<file path="src/rtl/instr_rom_loader_if.sv">
// instr_rom_loader_if: program-load handshake plus CPU fetch port of the instruction ROM loader.
interface instr_rom_loader_if;
    logic       load_start;
    logic       load_valid;
    logic       load_ready;
    logic [7:0] load_data;
    logic       load_last;
    logic [7:0] readingAddress;
    logic [7:0] instruction;
    logic       cpu_reset;
    logic       loaded;
    logic       load_error;
    logic [8:0] prog_len;
    modport master (
        output load_start, load_valid, load_data, load_last, readingAddress,
        input  load_ready, instruction, cpu_reset, loaded, load_error, prog_len
    );
    modport slave (
        input  load_start, load_valid, load_data, load_last, readingAddress,
        output load_ready, instruction, cpu_reset, loaded, load_error, prog_len
    );
endinterface

</file>
<file path="src/rtl/instr_rom_loader.sv">
// instr_rom_loader: loads a program byte stream into instruction memory, then serves CPU fetches.
// The CPU is held in reset from load start until RELEASE_DELAY cycles after the last byte.
module instr_rom_loader #(
    parameter int         DEPTH         = 256,
    parameter logic [7:0] FILL          = 8'h00,
    parameter int         RELEASE_DELAY = 2
) (
    input logic CLK,
    input logic reset,
    instr_rom_loader_if.slave bus
);
    localparam int AW = DEPTH > 1 ? $clog2(DEPTH) : 1;
    localparam int CW = RELEASE_DELAY > 1 ? $clog2(RELEASE_DELAY) : 1;
    localparam logic [2:0] IDLE = 3'd0, LOAD = 3'd1, RELEASE = 3'd2, RUN = 3'd3, ERROR = 3'd4;
    logic [2:0]    state;
    logic [AW-1:0] wr_ptr;
    logic [CW-1:0] count;
    logic [8:0]    prog_len;
    logic          load_error;
    logic          accept;
    logic          addr_ok;
    logic [7:0]    mem [DEPTH];
    assign accept = state == LOAD && bus.load_valid;
    // Upper address bits beyond the array must be zero for a hit.
    assign addr_ok = (bus.readingAddress >> AW) == 8'd0 && {1'b0, bus.readingAddress} < prog_len;
    always_ff @(posedge CLK or negedge reset) begin
        if (!reset) begin
            state      <= IDLE;
            wr_ptr     <= '0;
            count      <= '0;
            prog_len   <= '0;
            load_error <= 1'b0;
        end else begin
            case (state)
                LOAD: begin
                    if (accept) begin
                        wr_ptr   <= wr_ptr + 1'b1;
                        prog_len <= prog_len + 9'd1;
                        if (bus.load_last) begin
                            state <= RELEASE;
                            count <= '0;
                        end else if (wr_ptr == AW'(DEPTH - 1)) begin
                            state      <= ERROR;
                            load_error <= 1'b1;
                        end
                    end
                end
                RELEASE: begin
                    if (count == CW'(RELEASE_DELAY - 1)) state <= RUN;
                    else count <= count + 1'b1;
                end
                IDLE, RUN, ERROR: begin
                    if (bus.load_start) begin
                        state      <= LOAD;
                        wr_ptr     <= '0;
                        prog_len   <= '0;
                        load_error <= 1'b0;
                    end
                end
                default: state <= IDLE;
            endcase
        end
    end
    // Program storage deliberately survives reset.
    always_ff @(posedge CLK) begin
        if (accept) mem[wr_ptr] <= bus.load_data;
    end
    assign bus.load_ready  = state == LOAD;
    assign bus.cpu_reset   = state != RUN;
    assign bus.loaded      = state == RUN;
    assign bus.load_error  = load_error;
    assign bus.prog_len    = prog_len;
    assign bus.instruction = (state == RUN && addr_ok) ? mem[bus.readingAddress[AW-1:0]] : FILL;
endmodule

</file>
<file path="src/flat_wrapper.sv">
// flat-port wrapper written by rule: the top's interface ports become plain ports
module instr_rom_loader_flat 
#(
    parameter int         DEPTH         = 256,
    parameter logic [7:0] FILL          = 8'h00,
    parameter int         RELEASE_DELAY = 2
)
  (CLK, reset, bus_load_start, bus_load_valid, bus_load_data, bus_load_last, bus_readingAddress, bus_load_ready, bus_instruction, bus_cpu_reset, bus_loaded, bus_load_error, bus_prog_len);
  instr_rom_loader_if bus_i ();
  input logic CLK;
  input logic reset;
  input wire logic [$bits(bus_i.load_start)-1:0] bus_load_start;
  input wire logic [$bits(bus_i.load_valid)-1:0] bus_load_valid;
  input wire logic [$bits(bus_i.load_data)-1:0] bus_load_data;
  input wire logic [$bits(bus_i.load_last)-1:0] bus_load_last;
  input wire logic [$bits(bus_i.readingAddress)-1:0] bus_readingAddress;
  output wire logic [$bits(bus_i.load_ready)-1:0] bus_load_ready;
  output wire logic [$bits(bus_i.instruction)-1:0] bus_instruction;
  output wire logic [$bits(bus_i.cpu_reset)-1:0] bus_cpu_reset;
  output wire logic [$bits(bus_i.loaded)-1:0] bus_loaded;
  output wire logic [$bits(bus_i.load_error)-1:0] bus_load_error;
  output wire logic [$bits(bus_i.prog_len)-1:0] bus_prog_len;
  assign bus_i.load_start = bus_load_start;
  assign bus_i.load_valid = bus_load_valid;
  assign bus_i.load_data = bus_load_data;
  assign bus_i.load_last = bus_load_last;
  assign bus_i.readingAddress = bus_readingAddress;
  assign bus_load_ready = bus_i.load_ready;
  assign bus_instruction = bus_i.instruction;
  assign bus_cpu_reset = bus_i.cpu_reset;
  assign bus_loaded = bus_i.loaded;
  assign bus_load_error = bus_i.load_error;
  assign bus_prog_len = bus_i.prog_len;
  instr_rom_loader #(.DEPTH(DEPTH), .FILL(FILL), .RELEASE_DELAY(RELEASE_DELAY)) u_core (.CLK(CLK), .reset(reset), .bus(bus_i));
endmodule
</file>
<file path="config.mk">
export PLATFORM = asap7
export DESIGN_NAME = instr_rom_loader_flat
export DESIGN_NICKNAME = d
export VERILOG_FILES = /design/src/rtl/instr_rom_loader_if.sv /design/src/rtl/instr_rom_loader.sv /design/src/flat_wrapper.sv
export SDC_FILE = /design/constraint.sdc
export NUM_CORES = 2
export LEC_CHECK = 0
export BUFFER_PORTS_ARGS = -buffer_cell BUFx2_ASAP7_75t_R
export CAP_MARGIN = 20
export CORE_MARGIN = 1.2
export CORE_UTILIZATION = 57
export CORNER = BC
export CTS_CLUSTER_SIZE = 24
export DETAILED_ROUTE_END_ITERATION = 16
export PLACE_DENSITY = 0.75
export SLEW_MARGIN = 15
export SYNTH_ARGS = -nofsm -noshare
export SYNTH_HDL_FRONTEND = slang
export SYNTH_SLANG_ARGS = --single-unit
</file>
<file path="constraint.sdc">
# times in ps, capacitances in fF
create_clock -name CLK -period 1261 [get_ports CLK]
set_clock_uncertainty 20 [all_clocks]
set_input_delay 378.3 -clock CLK [delete_from_list [all_inputs] [get_ports CLK]]
set_output_delay 378.3 -clock CLK [all_outputs]
set_load 10 [all_outputs]
</file>
Word-level counts from Yosys, hierarchy flattened
Memory sizes are Yosys's and may differ from the RTL's. Cells that the tools add are included.

Flip-flop bits (word level): 22. Bits in writable memories: 2048. Logic and storage cells: 57. Output and inout port bits: 21. Memories: 1.

Mux-type cells: 24. Equal/unequal tests: 13. Add/sub/neg operators: 3. Reduce and logical (&&, ||, !) cells: 10. Order comparisons: 1.

Memories: u_core.mem (words 256, width 8, rd ports 1, clocked after Yosys merged registers in 0, write ports 1, line instr_rom_loader.sv:22) `logic [7:0] mem [DEPTH];`.

Operators with widths (count): $mux 8 (3); $mux 9 (2); $pmux 9 s2 (1); $pmux 8 s2 (1); $mux 3 (5); $add 9x1->9 const B (1); $lt 8x9->1 (1); $mux 1 (9); $pmux 3 s3 (1); $add 8x1->8 const B (1); $eq 8x8->1 const B (1); $eq 3x2->1 const B (2); $ne 2x1->1 const B (3); $ne 2x2->1 const B (3); $ne 3x2->1 const B (2); $reduce_and 3->1 (2); $reduce_and 5->1 (1); $pmux 1 s2 (2); $reduce_and 4->1 (1); $reduce_bool 2->1 (2); $eq 3x1->1 const B (1); $eq 3x3->1 const B (1); $logic_not 3->1 (1); $reduce_or 3->1 (1); other kinds (2) (3).

Logic depth before layout (Yosys ltp)
Depth in word-level cells: 5. Depth in mapped cells: 12. Depth with buffers taken out: 8.

Worst setup path after synthesis
Ideal clock, no wire load.

Path kind: input to output. Start: in bus_readingAddress[2]. End: out bus_instruction[1]. Data arrival time: 609.9 ps. Buffers on the path: 4. Setup slack: 252.8 ps. Cell stages on the path: 11. Cell sequence: BUFx3 -> INVx4 -> AND2x4 -> BUFx2 -> BUFx2 -> BUFx2 -> OA211x2 -> OA33x2 -> OA22x2 -> AO21x1 -> AND4x1.

Longest elaborated chain between the ends: 3. Elaborated cells between the ends (all ways): 4.

Ends and longest elaborated chain: start: declaration (line flat_wrapper.sv:16) `input wire logic [$bits(bus_i.readingAddress)-1:0] bus_readingAddress;`; parallel branches: the longest is 2 deep, another holds $mem_v2 256x8; $mux 8 (*) (line instr_rom_loader.sv:73) `assign bus.instruction = (state == RUN && addr_ok) ? mem[bus.readingAddress[AW-1:0]] : FILL;`; end: declaration (line flat_wrapper.sv:18) `output wire logic [$bits(bus_i.instruction)-1:0] bus_instruction;`.

Mark *: on every way between the ends.

Worst setup path after layout
Start: in bus_readingAddress[1]. End: out bus_instruction[0].

Same word-level chain as after synthesis.

==> results.py <==
metrics = {
    "placement": {
        "dp_cells": 10574,
        "gp_congestion": 0.5903,
        "hpwl_microns": 21090,
        "dpl_cell_area_sq_um": 1362,
        "numPortBuffers": 41,
    },
    "power_and_ir_drop": {
        "irDropWorstVdd_mv": 2.401,
        "power.share.sequential_pct": 48.3,
        "power_leakage_nw": 944.5,
        "switchingPower_w": 0.001321,
        "int_pwr_w": 0.004162,
        "clockPowerShare_pct": 40.4,
        "power_frac_comb_pct": 11.3,
        "power.switching_fraction_pct": 24.08,
        "areal_power_density_over_the_cells_nw_per_um2": 3859,
    },
    "sta": {
        "maxClockFrequency_ghz": 0.8218,
        "setup_viol": 0,
        "min_period_over_period_pct": 96.50,
        "max_slew_margin_pct": 11.08,
        "slew_violations": 0,
        "hold_viol_final": 0,
        "setup_total_negative_slack_ps": 0,
        "worst_pin_slew_ps": 284.5,
        "period_minus_slack_ps": 1217,
        "unrepaired_setup_endpoints_after_global_routing": "false",
    },
    "clock_network": {
        "clk_path_buf_depth": 3,
        "h-tree-depth": 3,
        "tritoncts": "done",
        "worstSkewPairLatency_ps": 93,
        "cts_sink_count": 2070,
        "clock_slew_at_reported_path_ffs_ps": 14,
        "cts_buffers": 105,
        "number_of_gates_resized_after_cts": 0,
        "ctsRootBufferMaster": "BUFx16f_ASAP7_75t_R",
        "hold_buffers": 0,
        "cts.repair_timing.setup_buffer_count": 0,
    },
    "synth": {
        "ys_seq_area_share_pct": 42.89,
        "synth_top_cell_by_area": "DFFHQNx1_ASAP7_75t_R",
        "synth_cell_types": 44,
        "synth_top_cells_by_area": "DFFHQNx1_ASAP7_75t_R 42%, AO21x1_ASAP7_75t_R 13%, NOR2x1_ASAP7_75t_R 9.8%",
        "top_area_cell_type_share_of_the_netlist_area_pct": 42.30,
        "mapped_cells": 10989,
        "yosys_synthesis_warning_count": 1,
        "flop_and_latch_count_out_of_synthesis": 2070,
        "syn-cell-area_sq_um": 1412,
        "async_reset_ff_share_pct": 1.063,
        "synth_area_per_cell_sq_um": 0.1285,
        "yosys_most_used_dff": "DFFHQNx1_ASAP7_75t_R",
    },
    "layout": {
        "final_design_area_no_fill_sq_um": 1421,
        "num_antenna_cells": 0,
        "area_growth_syn_to_layout_pct": 0.6426,
        "finalCoreUtilization_pct": 57.88,
        "fraction_of_final_layout_cells_sized_beyond_drive_strength_1_pct": 21.70,
        "final_cells": 10766,
        "final_nets": 10246,
    },
    "drt": {
        "wirelength_m2_microns": 12170,
        "routed_length_on_m3_microns": 16710,
        "wire_per_inst_microns": 3.232,
        "route.final.wire_length_microns": 34790,
        "drc": 0,
        "m4_wirelength_microns": 5003,
        "vias": 97421,
        "dr.pass1.iters": 6,
        "drtIter0Drc": 2737,
        "route.antenna.remaining_nets": 0,
        "post_drt_via_cell_ratio": 9.049,
    },
    "worst_setup_path": {
        "rr_startpoint": "u_core.state[0]$_DFFE_PN0P_",
        "worst-endpoint-required_ps": 863,
        "worst-setup-path-type": "input port to output pin",
        "critPathMaxFanout": 53,
        "setup.worst_path.end_class": "output pin",
        "timing.critical_path.from_type": "input port",
        "cp-startpoint": "bus_readingAddress[1]",
        "worst-endpoint-arrival_ps": 819,
    },
    "grt": {
        "grt_pass1_vias": 83786,
        "track_usage_pct": 14.76,
        "first_pass_grt_wire_length_microns": 50520,
        "largest_net_degree_at_the_start_of_global_routing": 108,
        "globalRoute.totalOverflow": 0,
    },
    "floorplan": {
        "die_h_microns": 52.17,
        "fp.dieArea_sq_um": 2721,
        "core_region_sq_um": 2455,
        "rows": 183,
        "initial_core_utilization_pct": 57.51,
        "design.portCount": 42,
        "die_width_microns": 52.17,
    },
    "min_path": {
        "timing.hold.worst.class": "flip-flop to flip-flop",
        "worst_hold_startpoint": "u_core.mem[169][2]$_DFFE_PP_",
    },
    "run": {
        "drv_cap": 0,
    },
    "status": {
        "run_status": "finished clean",
    },
}
placed cells by master (no fill, tap or decap), types with 24 or more instances in the layout:
| cell | netlist | final |
|---|---|---|
| AND3x1_ASAP7_75t_R | 289 | 289 |
| AO21x1_ASAP7_75t_R | 2056 | 2056 |
| AO33x2_ASAP7_75t_R | 28 | 28 |
| NAND2x1_ASAP7_75t_R | 986 | 986 |
| OA211x2_ASAP7_75t_R | 675 | 675 |
| OA21x2_ASAP7_75t_R | 441 | 441 |
| AO221x1_ASAP7_75t_R | 33 | 33 |
| DFFHQNx1_ASAP7_75t_R | 2048 | 2048 |
| OR4x1_ASAP7_75t_R | 110 | 110 |
| NOR2x1_ASAP7_75t_R | 1576 | 1575 |
| AND2x2_ASAP7_75t_R | 303 | 303 |
| AOI211x1_ASAP7_75t_R | 170 | 170 |
| OR3x1_ASAP7_75t_R | 48 | 48 |
| OR2x2_ASAP7_75t_R | 282 | 282 |
| AOI21x1_ASAP7_75t_R | 28 | 28 |
| BUFx24_ASAP7_75t_R | 0 | 104 |
| AO32x1_ASAP7_75t_R | 24 | 24 |
| OAI21x1_ASAP7_75t_R | 104 | 104 |
| BUFx2_ASAP7_75t_R | 851 | 53 |
| OA33x2_ASAP7_75t_R | 60 | 60 |
| BUFx3_ASAP7_75t_R | 206 | 116 |
| INVx1_ASAP7_75t_R | 518 | 516 |
| BUFx6f_ASAP7_75t_R | 23 | 46 |
registers in the layout, summed over array words and instances (netlist names):
signal / flops
u_core.mem: 2048
u_core.bus.load_error: 1
u_core.wr_ptr: 8
u_core.count: 1
u_core.state: 3
u_core.bus.prog_len: 9
routing by layer:
metal | track usage (%) | part of all wire (%) | vias up
M7 | 0 | 0.0029 | -
M5 | 2.508 | 2.6 | 10
M4 | 3.925 | 14 | 531
M2 | 35.39 | 35 | 53784
M1 | - | - | 35435
M6 | 0 | 0.029 | 2
M3 | 30.07 | 48 | 7659
cell usage after synthesis (28+ instances only):
library cell / instances
AND2x2_ASAP7_75t_R: 303
AND3x1_ASAP7_75t_R: 289
AO21x1_ASAP7_75t_R: 2056
AO221x1_ASAP7_75t_R: 33
AO33x2_ASAP7_75t_R: 28
AOI211x1_ASAP7_75t_R: 170
AOI21x1_ASAP7_75t_R: 28
BUFx2_ASAP7_75t_R: 851
BUFx3_ASAP7_75t_R: 206
DFFHQNx1_ASAP7_75t_R: 2048
INVx1_ASAP7_75t_R: 518
NAND2x1_ASAP7_75t_R: 986
NOR2x1_ASAP7_75t_R: 1576
OA211x2_ASAP7_75t_R: 675
OA21x2_ASAP7_75t_R: 441
OA33x2_ASAP7_75t_R: 60
OAI21x1_ASAP7_75t_R: 104
OR2x2_ASAP7_75t_R: 282
OR3x1_ASAP7_75t_R: 48
OR4x1_ASAP7_75t_R: 110
stage by stage:
step	total power (W)	setup WS [ps]	hold WS (ps)
global placement	0.003340	60.90	15.29
detailed placement	0.003343	42.86	15.79
floorplan	0.003256	252.8	14.34
finish	0.005483	44.11	15.95
global route	0.005565	38.70	17.17
CTS	0.005472	41.72	16.20
cells by family after synthesis:
group,after synthesis,share of synthesized area (%)
other,1,0.003098
AO/OA/AOI/OAI,3648,26.52
flip-flops,2070,42.89
AND/OR/NAND/NOR,3644,22.82
buffers and inverters,1617,7.665
XOR/XNOR,4,0.04648
adder cells (fa/ha/maj),5,0.04648
power by group through the flow:
stage | clock [W] | combinational, W | sequential, W
6_report | 0.00222 | 0.000617 | 0.00265
4_1_cts | 0.00221 | 0.000606 | 0.00265
5_1_grt | 0.00228 | 0.000635 | 0.00265
3_3_place_gp | 0 | 0.000601 | 0.00274
3_5_place_dp | 0 | 0.000604 | 0.00274
2_1_floorplan | 0 | 0.000526 | 0.00273
cell type report:
cell class | count | area [sq um]
Fill cell | 11768 | 1034
Clock inverter | 19 | 3.062
Sequential cell | 2070 | 605.5
Multi-Input combinational cell | 7301 | 698.0
Clock buffer | 171 | 55.52
Inverter | 520 | 22.92
Timing Repair Buffer | 205 | 21.43
Tie cell | 22 | 0.9623
Tap cell | 458 | 13.36
critical path, cell delays in order:
cell and delay [ps]:
BUFx8_ASAP7_75t_R 23, INVx3_ASAP7_75t_R 43, AND2x2_ASAP7_75t_R 56, BUFx6f_ASAP7_75t_R 35
AO33x2_ASAP7_75t_R 56, OA33x2_ASAP7_75t_R 27, AO21x1_ASAP7_75t_R 22, AO32x1_ASAP7_75t_R 29
OR3x1_ASAP7_75t_R 22, OA211x2_ASAP7_75t_R 32, BUFx2_ASAP7_75t_R 28
path summary, 6_finish.rpt:
check,end,slack (ps),cells past startpoint
max,bus_instruction[0],44,11
min in group asynchronous,u_core.bus.load_error$_DFFE_PN0P_,276,1
min,u_core.mem[169][2]$_DFFE_PP_,16,1
max reg2reg,u_core.mem[203][2]$_DFFE_PP_,677,9
max in group asynchronous,u_core.wr_ptr[1]$_DFFE_PN0P_,910,1
min reg2reg,u_core.mem[169][2]$_DFFE_PP_,16,1
No activity file was read; power rests on OpenSTA's default activity.
